## src/rtl/axis2bram_writer.sv

```systemverilog
// AXI4-Stream to ping-pong BRAM writer: splits each beat into BRAM words, fills one bank per frame.
// Optional TLAST handling (early frame end, overrun drain, sticky error) is enabled by AXIS2BRAM_TLAST_CHECK_EN.
module axis2bram_writer #(
    parameter int C_AXIS_DATA_WIDTH = 64,
    parameter int C_BRAM_DATA_WIDTH = 32,
    parameter int C_BRAM_ADDR_WIDTH = 10,
    parameter int C_BRAM_DATA_DEPTH = 1024
) (
    input  logic                             ACC_CLK,
    input  logic                             ARESETN,
    input  logic [C_AXIS_DATA_WIDTH-1:0]     AXIS_TDATA,
    input  logic                             AXIS_TVALID,
    input  logic                             AXIS_TLAST,
    output logic                             AXIS_TREADY,
    input  logic [31:0]                      DATA_DEPTH,
    input  logic                             DATA_DEPTH_EMPTY,
    output logic                             DATA_DEPTH_READ,
    output logic [C_BRAM_ADDR_WIDTH-1:0]     BRAM_ADDR,
    output logic [C_BRAM_DATA_WIDTH-1:0]     BRAM_DOUT,
    output logic [C_BRAM_DATA_WIDTH/8-1:0]   BRAM_WE,
    output logic                             BRAM_EN,
    output logic                             BRAM_BANK,
    output logic                             CTRL_CANSTART,
    output logic                             CTRL_ACC_BANK,
    input  logic                             CTRL_ACC_DONE,
    output logic [C_BRAM_ADDR_WIDTH:0]       STAT_WORDS,
    output logic                             STAT_TLAST_ERR
);
    localparam int N  = C_AXIS_DATA_WIDTH / C_BRAM_DATA_WIDTH;
    localparam int CW = C_BRAM_ADDR_WIDTH + 1;
    localparam logic [1:0] LAST_LANE = 2'(N - 1);

    typedef enum logic [2:0] {
        S_IDLE  = 3'd0,
        S_LOAD  = 3'd1,
        S_RECV  = 3'd2,
        S_SPLIT = 3'd3,
        S_DRAIN = 3'd4
    } state_t;

    state_t                          state_reg, state_next, end_state;
    logic [CW-1:0]                   depth_reg, count_reg, depth_clamped;
    logic [C_AXIS_DATA_WIDTH-1:0]    beat_reg;
    logic [1:0]                      lane_reg;
    logic [1:0]                      full_reg, full_next;
    logic                            wr_bank_reg, acc_bank_reg, acc_bank_next, canstart_reg;
    logic [C_BRAM_ADDR_WIDTH-1:0]    bram_addr_reg;
    logic [C_BRAM_DATA_WIDTH-1:0]    bram_dout_reg, wr_data;
    logic [C_BRAM_DATA_WIDTH/8-1:0]  bram_we_reg;
    logic                            bram_en_reg, bram_bank_reg;
    logic [CW-1:0]                   stat_words_reg;
    logic                            tready_int, depth_read_int, handshake;
    logic                            wr_fire, lane_final, depth_hit, frame_end, done_take;
    logic [C_BRAM_DATA_WIDTH-1:0]    lane_words [4];

    genvar gi;
    generate
        for (gi = 0; gi < 4; gi++) begin : g_lane
            if (gi < N) begin : g_used
                assign lane_words[gi] = beat_reg[gi*C_BRAM_DATA_WIDTH +: C_BRAM_DATA_WIDTH];
            end else begin : g_pad
                assign lane_words[gi] = '0;
            end
        end
    endgenerate

    assign handshake     = AXIS_TVALID && tready_int;
    assign wr_fire       = (state_reg == S_RECV && handshake) || (state_reg == S_SPLIT);
    assign wr_data       = (state_reg == S_SPLIT) ? lane_words[lane_reg]
                                                  : AXIS_TDATA[C_BRAM_DATA_WIDTH-1:0];
    assign lane_final    = (state_reg == S_SPLIT) ? (lane_reg == LAST_LANE) : (N == 1);
    assign depth_hit     = wr_fire && (count_reg + CW'(1) == depth_reg);
    assign done_take     = CTRL_ACC_DONE && full_reg[acc_bank_reg];
    assign acc_bank_next = acc_bank_reg ^ done_take;
    assign depth_clamped = (DATA_DEPTH == 32'd0 || DATA_DEPTH > 32'(C_BRAM_DATA_DEPTH))
                         ? CW'(C_BRAM_DATA_DEPTH) : DATA_DEPTH[CW-1:0];

`ifdef AXIS2BRAM_TLAST_CHECK_EN
    logic last_reg, beat_last, overrun, tlast_err_reg;
    assign beat_last      = (state_reg == S_SPLIT) ? last_reg : AXIS_TLAST;
    assign frame_end      = depth_hit || (wr_fire && beat_last && lane_final);
    // Depth exhausted on a beat without TLAST: rest of the frame must be swallowed.
    assign overrun        = depth_hit && !beat_last;
    assign end_state      = overrun ? S_DRAIN : S_IDLE;
    assign STAT_TLAST_ERR = tlast_err_reg;

    always_ff @(posedge ACC_CLK or negedge ARESETN) begin
        if (!ARESETN) begin
            last_reg      <= 1'b0;
            tlast_err_reg <= 1'b0;
        end else begin
            if (state_reg == S_RECV && handshake)
                last_reg <= AXIS_TLAST;
            if (overrun)
                tlast_err_reg <= 1'b1;
        end
    end
`else
    logic unused_tlast;
    assign unused_tlast   = AXIS_TLAST ^ lane_final;
    assign frame_end      = depth_hit;
    assign end_state      = S_IDLE;
    assign STAT_TLAST_ERR = 1'b0;
`endif

    always_ff @(posedge ACC_CLK or negedge ARESETN) begin
        if (!ARESETN)
            state_reg <= S_IDLE;
        else
            state_reg <= state_next;
    end

    always_comb begin
        state_next = state_reg;
        case (state_reg)
            S_IDLE:  if (!DATA_DEPTH_EMPTY && !full_reg[wr_bank_reg]) state_next = S_LOAD;
            S_LOAD:  state_next = S_RECV;
            S_RECV: begin
                if (handshake) begin
                    if (frame_end)  state_next = end_state;
                    else if (N > 1) state_next = S_SPLIT;
                end
            end
            S_SPLIT: begin
                if (frame_end)                   state_next = end_state;
                else if (lane_reg == LAST_LANE)  state_next = S_RECV;
            end
`ifdef AXIS2BRAM_TLAST_CHECK_EN
            S_DRAIN: if (handshake && AXIS_TLAST) state_next = S_IDLE;
`endif
            default: state_next = S_IDLE;
        endcase
    end

    always_comb begin
        tready_int     = 1'b0;
        depth_read_int = 1'b0;
        case (state_reg)
            S_LOAD:  depth_read_int = 1'b1;
            S_RECV:  tready_int     = 1'b1;
`ifdef AXIS2BRAM_TLAST_CHECK_EN
            S_DRAIN: tready_int     = 1'b1;
`endif
            default: ;
        endcase
    end

    always_comb begin
        full_next = full_reg;
        if (frame_end) full_next[wr_bank_reg]  = 1'b1;
        if (done_take) full_next[acc_bank_reg] = 1'b0;
    end

    always_ff @(posedge ACC_CLK or negedge ARESETN) begin
        if (!ARESETN) begin
            depth_reg      <= '0;
            count_reg      <= '0;
            beat_reg       <= '0;
            lane_reg       <= '0;
            full_reg       <= '0;
            wr_bank_reg    <= 1'b0;
            acc_bank_reg   <= 1'b0;
            canstart_reg   <= 1'b0;
            bram_addr_reg  <= '0;
            bram_dout_reg  <= '0;
            bram_we_reg    <= '0;
            bram_en_reg    <= 1'b0;
            bram_bank_reg  <= 1'b0;
            stat_words_reg <= '0;
        end else begin
            bram_en_reg <= 1'b0;
            bram_we_reg <= '0;
            if (state_reg == S_LOAD) begin
                depth_reg <= depth_clamped;
                count_reg <= '0;
            end
            if (state_reg == S_RECV && handshake) begin
                beat_reg <= AXIS_TDATA;
                lane_reg <= 2'd1;
            end else if (state_reg == S_SPLIT) begin
                lane_reg <= lane_reg + 2'd1;
            end
            if (wr_fire) begin
                bram_en_reg   <= 1'b1;
                bram_we_reg   <= '1;
                bram_addr_reg <= count_reg[C_BRAM_ADDR_WIDTH-1:0];
                bram_dout_reg <= wr_data;
                bram_bank_reg <= wr_bank_reg;
                count_reg     <= count_reg + CW'(1);
            end
            if (frame_end) begin
                wr_bank_reg    <= ~wr_bank_reg;
                stat_words_reg <= count_reg + CW'(1);
            end
            full_reg     <= full_next;
            acc_bank_reg <= acc_bank_next;
            // Sample the pre-update full flag so CANSTART trails the bank's final write by a cycle.
            canstart_reg <= full_reg[acc_bank_next];
        end
    end

    assign AXIS_TREADY     = tready_int;
    assign DATA_DEPTH_READ = depth_read_int;
    assign BRAM_ADDR       = bram_addr_reg;
    assign BRAM_DOUT       = bram_dout_reg;
    assign BRAM_WE         = bram_we_reg;
    assign BRAM_EN         = bram_en_reg;
    assign BRAM_BANK       = bram_bank_reg;
    assign CTRL_CANSTART   = canstart_reg;
    assign CTRL_ACC_BANK   = acc_bank_reg;
    assign STAT_WORDS      = stat_words_reg;

endmodule

```

## config.mk

```make
export PLATFORM = asap7
export DESIGN_NAME = axis2bram_writer
export DESIGN_NICKNAME = d
export VERILOG_FILES = /design/src/rtl/axis2bram_writer.sv
export SDC_FILE = /design/constraint.sdc
export NUM_CORES = 1
export LEC_CHECK = 0
export ABC_AREA = 1
export BUFFER_PORTS_ARGS = -buffer_cell BUFx2_ASAP7_75t_R
export CAP_MARGIN = 20
export CORE_AREA = 1 1 19.3 19.5
export CORNER = TC
export DETAILED_ROUTE_END_ITERATION = 8
export DIE_AREA = 0 0 20.3 20.5
export GPL_TIMING_DRIVEN = 0
export SKIP_LAST_GASP = 1
export SLEW_MARGIN = 30
export SYNTH_ARGS = -nofsm -noshare
export SYNTH_HDL_FRONTEND = slang
export SYNTH_SLANG_ARGS = --single-unit
```

## constraint.sdc

```tcl
# times in ps, capacitances in fF
create_clock -name ACC_CLK -period 430 [get_ports ACC_CLK]
set_clock_uncertainty 10 [all_clocks]
set_input_delay 43 -clock ACC_CLK [delete_from_list [all_inputs] [get_ports ACC_CLK]]
set_output_delay 43 -clock ACC_CLK [all_outputs]
set_load 2 [all_outputs]
```

==> results of run 1 <==
## synthesized netlist by cell type
library cell  number
XOR2x2             4
AOI211x1          33
AND2x4             1
BUFx12f            1
TIELOx1            1
INVx3              1
NOR2x1           115
INVx1            100
AND4x1             2
AND3x1            10
AO221x1           32
BUFx2             44
NAND2x2           17
NAND2x1           31
XNOR2x2            1
NOR3x1             4
AO21x1            90
OA211x2            1
NAND3x2            2
AOI21x1           15
OR5x1              1
DFFASRHQNx1      150
OAI22x1            4
OR2x2              2
NOR2x2             8
AO32x1            10
INVx2              2
OAI21x1           13
AO21x2             1
AND2x2            37
TIEHIx1            1
NAND3x1           17
OR3x1              3
OA21x2             1
OR4x1              6
BUFx3              2
## final timing paths
check                                         start                        end  slack [ps]  depth (start not counted)
max in group asynchronous                   ARESETN    CTRL_ACC_BANK$_DFF_PN0_         301                          7
min in group asynchronous                   ARESETN   beat_reg[17]$_DFFE_PN0P_          11                          5
min reg2reg                   full_reg[0]$_DFF_PN0_      full_reg[0]$_DFF_PN0_          47                          1
min                                  AXIS_TDATA[22]   beat_reg[22]$_DFFE_PN0P_           5                          4
max reg2reg                count_reg[1]$_DFFE_PN0P_  STAT_WORDS[5]$_DFFE_PN0P_          16                         14
max                        count_reg[1]$_DFFE_PN0P_  STAT_WORDS[5]$_DFFE_PN0P_          16                         14
## logic make-up (layout without fill, tap and decap cells)
| logic type | count (synthesis) | count (layout) | share of synthesized area [%] |
|---|---|---|---|
| DFF | 150 | 150 | 49.2 |
| xor gates and xnor gates | 5 | 5 | 0.694 |
| AOI/OAI and AO/OA | 200 | 200 | 20.5 |
| other | 2 | 151 | 0.0757 |
| and+or+nand+nor | 256 | 256 | 22.5 |
| buffers and inverters | 150 | 563 | 7.10 |
## final cells by class
type | instances | area (um^2) | area share [%]
Tie cell | 151 | 6.60 | 4.12
Clock inverter | 13 | 1.44 | 0.900
Timing Repair Buffer | 381 | 29.2 | 18.2
Clock buffer | 19 | 3.51 | 2.19
Multi-Input combinational cell | 461 | 50.6 | 31.6
Sequential cell | 150 | 56.9 | 35.5
Inverter | 103 | 4.56 | 2.85
Tap cell | 136 | 3.97 | 2.47
Buffer | 47 | 3.65 | 2.27
## stage by stage
stage               hold WS (ps)  instance area (um^2)  total power, mW  cells
floorplan                   11.8                   122             1.49    912
global placement            47.5                   138             1.70   1211
detailed placement          40.7                   139             1.71   1213
CTS                      0.00375                   157             2.14   1425
global route              0.0396                   160             2.22   1461
finish                      5.14                   160             2.14   1461
## metal layers
metal / part of all wire (%) / wire length, um / vias up / GRT usage, %
M6: 0 / 0 / 0 / 0
M4: 7.9 / 219 / 117 / 2.23
M1: - / - / 3469 / -
M5: 3.4 / 95 / 0 / 2.12
M7: 0 / 0 / - / 0
M2: 38 / 1050 / 4999 / 18.1
M3: 51 / 1410 / 489 / 17.0
## critical path: cells and delay by family (launching register included)
family	cells	cell delay (ps)
flops	1	76
compound gates	1	21
simple gates	11	226
buf+inv	2	50
## power groups by stage
stage / Combinational, mW / Sequential (mW) / Clock, mW
4_1_cts: 1.05 / 0.720 / 0.366
6_report: 1.06 / 0.717 / 0.360
3_3_place_gp: 0.973 / 0.728 / 0
2_1_floorplan: 0.769 / 0.717 / 0
5_1_grt: 1.12 / 0.726 / 0.378
3_5_place_dp: 0.982 / 0.728 / 0
## timing repair
| action | CTS | global route |
|---|---|---|
| resized for setup | 0 | 2 |
| hold buffers | 178 | 28 |
| setup buffers | 2 | 6 |
| setup endpoints to repair | 8 | 9 |
| pin swaps | 1 | 2 |
| endpoints found under the hold margin | 154 | 29 |
## cells in the final DEF, fill, tap and decap left out, types with 2 or more instances in the layout
cell type and instances:
AO221x1 32, BUFx2 414, AND2x2 37, AND4x1 2
AO32x1 10, BUFx12f 2, INVx2 2, BUFx24 2
NOR2x2 9, OR3x1 3, INVx1 100, NOR2x1 114
AND3x1 10, INVx6 3, OR4x1 6, OR2x2 2
NAND3x1 17, OAI22x1 4, AOI21x1 15, NAND2x1 31
NAND3x2 2, INVx5 3, AO21x1 90, TIEHIx1 150
NOR3x1 3, BUFx10 16, INVx3 7, NAND2x2 17
BUFx3 8, OAI21x1 13, XOR2x2 4, BUFx6f 3
DFFASRHQNx1 150, AOI211x1 33
==> qor.csv, run 1 <==
metric;value;unit
fmax;2.42;GHz
syn_avg_cell_area;0.152;um^2
ys_types;36;
cp_data_arrival_time;469;ps
core;335;um^2
layout-drive-gt1-share;40.8;%
status;finished, final reports clean;
pwr-share-seq;33.5;%
cts_buffer_depth;2;
path_cells;NOR2x2, BUFx6f, NAND3x2, NOR2x2, NAND2x1, NOR2x1, OAI21x1, NAND2x2, NAND2x2, NOR2x2, NAND2x2, BUFx12f, NAND2x1, NAND2x2;
num_io_pins;166;
max_cap_viol_count;0;
relSlewSlack;74.3;%
numCtsBuffers;17;
worst_pin_slew;82.1;ps
p_int;1.28;mW
setup_viol;0;
crit_path_frequent_cell;NAND2x2;
first_pass_iters;4;
hp-class;in -> reg;
port_buffers;163;
min_period_over_period;96.2;%
area_growth;38.7;%
wl_per_cell;1.90;um
start_kind;register;
comb_power_share;49.7;%
cp_slowest_cell;DFFASRHQNx1;
antenna_cells;0;
rsz0062_at_grt;false;
cpPeakStageDelay;76;ps
postRouteAntennaNets;0;
die_h;20.5;um
grt_pass1_vias;8588;
fin_util;47.9;%
cp_data_required_time;485;ps
nNetsFinal;1414;
wirelength;2.77;mm
ys_seq_area_share;49.2;%
drc;0;
largest_reg_flops;64;
fin_tns_setup;0;ps
cts_sinks;150;
tritoncts;built;
hold_violations;0;
drt_iter0_markers;209;
dieArea;416;um^2
yosys_warnings;1;
rows;68;
worstSetupEndpointType;register;
root_buffer;BUFx4;
pre_cts_slack;1.19;ps
fill_cells;1752;
start_util;34.5;%
worstSetupPathType;reg -> reg;
ir_drop;3.91;mV
cts_max_level;4;
grt_pass1_wl;4.27;mm
p_switching;0.862;mW
dpl.hpwl;1.98;mm
synth_cells;763;
gr-total-overflow;0;
power_frac_clock;16.8;%
slew_violations;0;
p_per_area;13400;nW/um^2
grt_max_degree;60;
setup_ws;16.2;ps
crit_path_max_fanout;10;
synth.area.top_cells;DFFASRHQNx1, NOR2x1, AO21x1;
synth_area;116;um^2
viasPerCell;6.21;
ys_ff_latch;150;
dieWidth;20.3;um
swShare;40.3;%
cts.reportedPaths.clkPinSlew;16;ps
routabilityCongestion;0.554;
worstSkewPairLatency;86;ps
grt_usage;8.10;%
netlist.area_leader.share;49.2;%
vias;9074;
p_leak;109;nW
min_period;414;ps
netlist.top_cell.by_area;DFFASRHQNx1;
Note: power is estimated with default switching activity, not from simulation.
==> run 2, diff against run 1 <==
- BUFFER_PORTS_ARGS: -buffer_cell BUFx2_ASAP7_75t_R -> unset
- DONT_BUFFER_PORTS: unset -> 1
==> qor.csv, run 2 (synthesis gave the netlist of run 1 again) <==
metric;value;unit
cp_slowest_cell;DFFASRHQNx1;
crit_path_frequent_cell;NAND2x2;
wl_per_cell;2.01;um
numCtsBuffers;17;
p_switching;0.870;mW
p_leak;105;nW
p_int;1.28;mW
cts.reportedPaths.clkPinSlew;19;ps
dieArea;416;um^2
cp_data_arrival_time;468;ps
gr-total-overflow;0;
placed_cell_area;126;um^2
slew_violations;0;
fin_tns_setup;0;ps
worstSetupPathType;reg -> reg;
hold_violations;0;
root_buffer;BUFx4;
relSlewSlack;50.7;%
multi_input_area;50.7;um^2
cp_data_required_time;486;ps
fmax;2.43;GHz
min_period;412;ps
final_cell_mix;BUFx2, DFFASRHQNx1, TIEHIx1;
area_growth;35.2;%
start_kind;register;
path_cells;NOR2x2, BUFx6f, NAND3x2, NOR2x2, NAND2x2, NOR2x1, OAI21x1, NAND2x2, NAND2x2, NOR2x2, NAND2x2, BUFx12f, NAND2x1, NAND2x2;
finalPower;2.15;mW
status;finished, final reports clean;
max_cap_viol_count;0;
largest_reg_flops;64;
worst_pin_slew;158;ps
port_buffers;0;
first_pass_iters;4;
cpPeakStageDelay;76;ps
power_frac_clock;17.3;%
worstSkewPairLatency;87;ps
grt_max_degree;117;
cts_buffer_depth;2;
routabilityCongestion;0.552;
min-delay-start;AXIS_TDATA[12];
dpl.hpwl;1.93;mm
ir_drop;3.66;mV
pwr-share-seq;33.3;%
final_area;156;um^2
swShare;40.4;%
drt_iter0_markers;178;
core;335;um^2
cts_sinks;150;
startpoint;count_reg[1]$_DFFE_PN0P_;
start_util;34.5;%
rows;68;
drc;0;
antenna_cells;0;
grt_pass1_vias;8121;
wirelength;2.83;mm
nNetsFinal;1361;
p_per_area;13800;nW/um^2
r2r-start;count_reg[1]$_DFFE_PN0P_;
setup_viol;0;
grt_usage;8.14;%
rsz0062_at_grt;false;
fill_cells;1666;
cts_max_level;4;
viasPerCell;6.37;
worstSetupEndpointType;register;
num_io_pins;166;
postRouteAntennaNets;0;
dieWidth;20.3;um
final_common_cell;BUFx2;
seqCellArea;56.9;um^2
min_period_over_period;95.8;%
crit_path_max_fanout;10;
fin_util;46.6;%
grt_pass1_wl;4.22;mm
hp-class;in -> reg;
tritoncts;built;
vias;8962;
die_h;20.5;um
comb_power_share;49.4;%
layout-drive-gt1-share;38.3;%
## run 2: path summary, 6_finish.rpt
path,cells after the start,end,slack (ps)
max in group asynchronous,6,depth_reg[10]$_DFFE_PN0P_,301
min,4,BRAM_DOUT[12]$_DFFE_PN0P_,4
min reg2reg,1,full_reg[0]$_DFF_PN0_,47
max,14,STAT_WORDS[2]$_DFFE_PN0P_,18
max reg2reg,14,STAT_WORDS[2]$_DFFE_PN0P_,18
min in group asynchronous,5,beat_reg[54]$_DFFE_PN0P_,15
## run 2: power groups by stage
stage                     combinational (mW)  clock (mW)  sequential (mW)
after floorplan                        0.769           0            0.717
after global placement                 0.876           0            0.727
after detailed placement               0.884           0            0.728
after CTS                               1.03       0.376            0.720
after global routing                    1.12       0.388            0.728
final                                   1.06       0.372            0.717
## run 2: routing by layer
metal / vias up / global-route usage [%] / wire length [um]
M7: - / 0 / 0
M6: 0 / 0 / 0
M5: 0 / 2.52 / 101
M4: 125 / 2.45 / 233
M3: 520 / 16.6 / 1430
M2: 4955 / 18.2 / 1070
M1: 3362 / - / -
## run 2: layout make-up
type	count	share of cell area, %
Tie cell	151	4.23
Tap cell	136	2.54
Timing Repair Buffer	328	16.0
Buffer	47	2.33
Inverter	103	2.92
Clock buffer	19	2.33
Clock inverter	12	0.886
Multi-Input combinational cell	461	32.4
Sequential cell	150	36.4
## run 2: metrics by stage
stage / setup WS, ps / hold slack (ps) / instances
2_1_floorplan: 36.1 / 11.8 / 912
3_3_place_gp: 0.919 / 14.4 / 1048
3_5_place_dp: 0.759 / 13.8 / 1048
4_1_cts: 10.9 / -39.7 / 1297
5_1_grt: 3.60 / 0.398 / 1407
6_report: 18.0 / 4.20 / 1407
## run 2: worst max-delay path, delay by kind of cell (launching register included)
kind	cells	cell delay, ps
flip-flops	1	76
buffers and inverters	2	51
AND/OR/NAND/NOR	11	221
AO/OA/AOI/OAI	1	21
## run 2: repair_timing
action                                  CTS  global route
setup buffers                             1             8
pin swaps                                 1             2
endpoints found under the hold margin   265            64
endpoints found under the setup margin    8             9
hold buffers                            217           100
==> run 3, diff against run 2 <==
- CORE_AREA: 1 1 19.3 19.5 -> 1 1 22.9 16.6
- DIE_AREA: 0 0 20.3 20.5 -> 0 0 23.9 17.6
- PLACE_DENSITY: unset -> 0.53
- REMOVE_ABC_BUFFERS: unset -> 1
==> qor.csv, run 3 (synthesis gave the netlist of run 1 again) <==
metric;value;unit
p_leak;108;nW
first_pass_iters;4;
wirelength;2.77;mm
nNetsFinal;1283;
fin_tns_setup;0;ps
core;337;um^2
drt-m2-wl;1.17;mm
ir_drop;8.00;mV
p_switching;0.894;mW
drc;0;
r2r_end;STAT_WORDS[5]$_DFFE_PN0P_;
m4_length;242;um
cts_max_level;4;
holdPathEnd;BRAM_WE[2]$_DFF_PN0_;
highest_layer;M5;
rr_worst_depth;14;
grt_pass1_wl;4.20;mm
min_period;416;ps
power_frac_clock;22.2;%
route.m3.wl;1.27;mm
placed_cell_area;126;um^2
cts_sinks;150;
vias;8406;
antenna_cells;0;
rrSetupSlack;14;ps
crit_path_max_fanout;8;
area_growth;33.6;%
grt_usage;8.09;%
worstSetupPathType;reg -> reg;
grt_pass1_vias;7794;
status;finished, final reports clean;
start_util;34.3;%
comb_power_share;46.7;%
pwr-share-seq;31.1;%
dieWidth;23.9;um
dieArea;421;um^2
start_kind;register;
rsz0062_at_grt;false;
largest_reg_flops;64;
final_common_cell;BUFx2;
min-delay-start;AXIS_TVALID;
worst_pin_slew;178;ps
wl_per_cell;2.12;um
hold_violations;0;
p_per_area;15200;nW/um^2
final_area;154;um^2
port_buffers;0;
multi_input_area;50.8;um^2
root_buffer;BUFx8;
cp_data_arrival_time;462;ps
swShare;38.2;%
worst_hold_slack;2.17;ps
worstSetupEndpointType;register;
rows;57;
grt_max_degree;151;
drt_iter0_markers;161;
max_cap_viol_count;0;
seqCellArea;56.9;um^2
p_int;1.45;mW
num_io_pins;166;
dpl.hpwl;1.81;mm
viasPerCell;6.43;
tritoncts;built;
min_period_over_period;96.6;%
final_cell_mix;BUFx2, DFFASRHQNx1, TIEHIx1;
worstSkewPairLatency;79;ps
fill_cells;1646;
r2r-start;count_reg[0]$_DFFE_PN0P_;
relSlewSlack;44.3;%
postRouteAntennaNets;0;
fmax;2.41;GHz
die_h;17.6;um
setup_viol;0;
cts_buffer_depth;2;
slew_violations;0;
hold-path-cell-count;1;
numCtsBuffers;17;
gr-total-overflow;0;
cts.reportedPaths.clkPinSlew;13;ps
routabilityCongestion;0.551;
cp_data_required_time;477;ps
hp-class;in -> reg;
layout-drive-gt1-share;34.4;%
run 3: metrics by stage:
stage / std cells / utilization (%) / total power [mW] / setup slack [ps]
global route: 1308 / 45.9 / 2.43 / 2.13
global placement: 979 / 36.2 / 1.59 / -639
floorplan: 865 / - / 1.48 / -438
finish: 1308 / 45.9 / 2.34 / 14.4
CTS: 1256 / 44.5 / 2.32 / 8.42
detailed placement: 1005 / 37.4 / 1.64 / -137
run 3: how the worst max path moves through the flow:
| stage | from | endpoint | slack [ps] | cells after the start |
|---|---|---|---|---|
| floorplan | state_reg[1]$_DFFE_PN0P_ | state_reg[0]$_DFFE_PN0P_ | -438 | 6 |
| global placement | state_reg[1]$_DFFE_PN0P_ | state_reg[0]$_DFFE_PN0P_ | -639 | 6 |
| detailed placement | state_reg[0]$_DFFE_PN0P_ | STAT_WORDS[4]$_DFFE_PN0P_ | -137 | 11 |
| CTS | count_reg[0]$_DFFE_PN0P_ | STAT_WORDS[5]$_DFFE_PN0P_ | 8 | 13 |
| global route | count_reg[0]$_DFFE_PN0P_ | STAT_WORDS[5]$_DFFE_PN0P_ | 2 | 14 |
| finish | count_reg[0]$_DFFE_PN0P_ | STAT_WORDS[5]$_DFFE_PN0P_ | 14 | 14 |
run 3: final cells by class:
class	instances	share of cell area [%]
Sequential cell	150	36.8
Tap cell	114	2.15
Tie cell	151	4.28
Inverter	103	3.01
Clock buffer	22	4.02
Clock inverter	10	0.812
Timing Repair Buffer	295	16.1
Multi-Input combinational cell	463	32.9
run 3: power by group through the flow:
stage	Clock (mW)	Combinational [mW]	Sequential, mW
final	0.519	1.09	0.729
after global routing	0.539	1.15	0.739
after CTS	0.526	1.07	0.733
after global placement	0	0.830	0.760
after detailed placement	0	0.891	0.745
after floorplan	0	0.739	0.736
run 3: what timing repair did:
item | CTS | global route
hold buffers | 210 | 44
cloned | 2 | 0
setup buffers | 7 | 6
endpoints found under the hold margin | 262 | 82
pin swaps | 2 | 1
setup endpoints to repair | 52 | 9
run 3: critical path, cell delays in order, from the launching register on:
cell         delay, ps
DFFASRHQNx1         59
BUFx6f              25
NOR2x2              10
BUFx6f              24
BUFx3               22
AOI21x1             10
NOR2x1              25
XOR2x2              36
NAND2x1             16
NOR2x1              18
NAND3x2             24
NOR2x2              29
NAND2x2             37
NAND2x1             22
NAND2x2             16
run 3: routing by layer:
metal,track usage [%],up-vias
M5,2.14,0
M6,0,0
M7,0,-
M4,3.45,113
M3,14.7,394
M1,-,3211
M2,19.7,4688
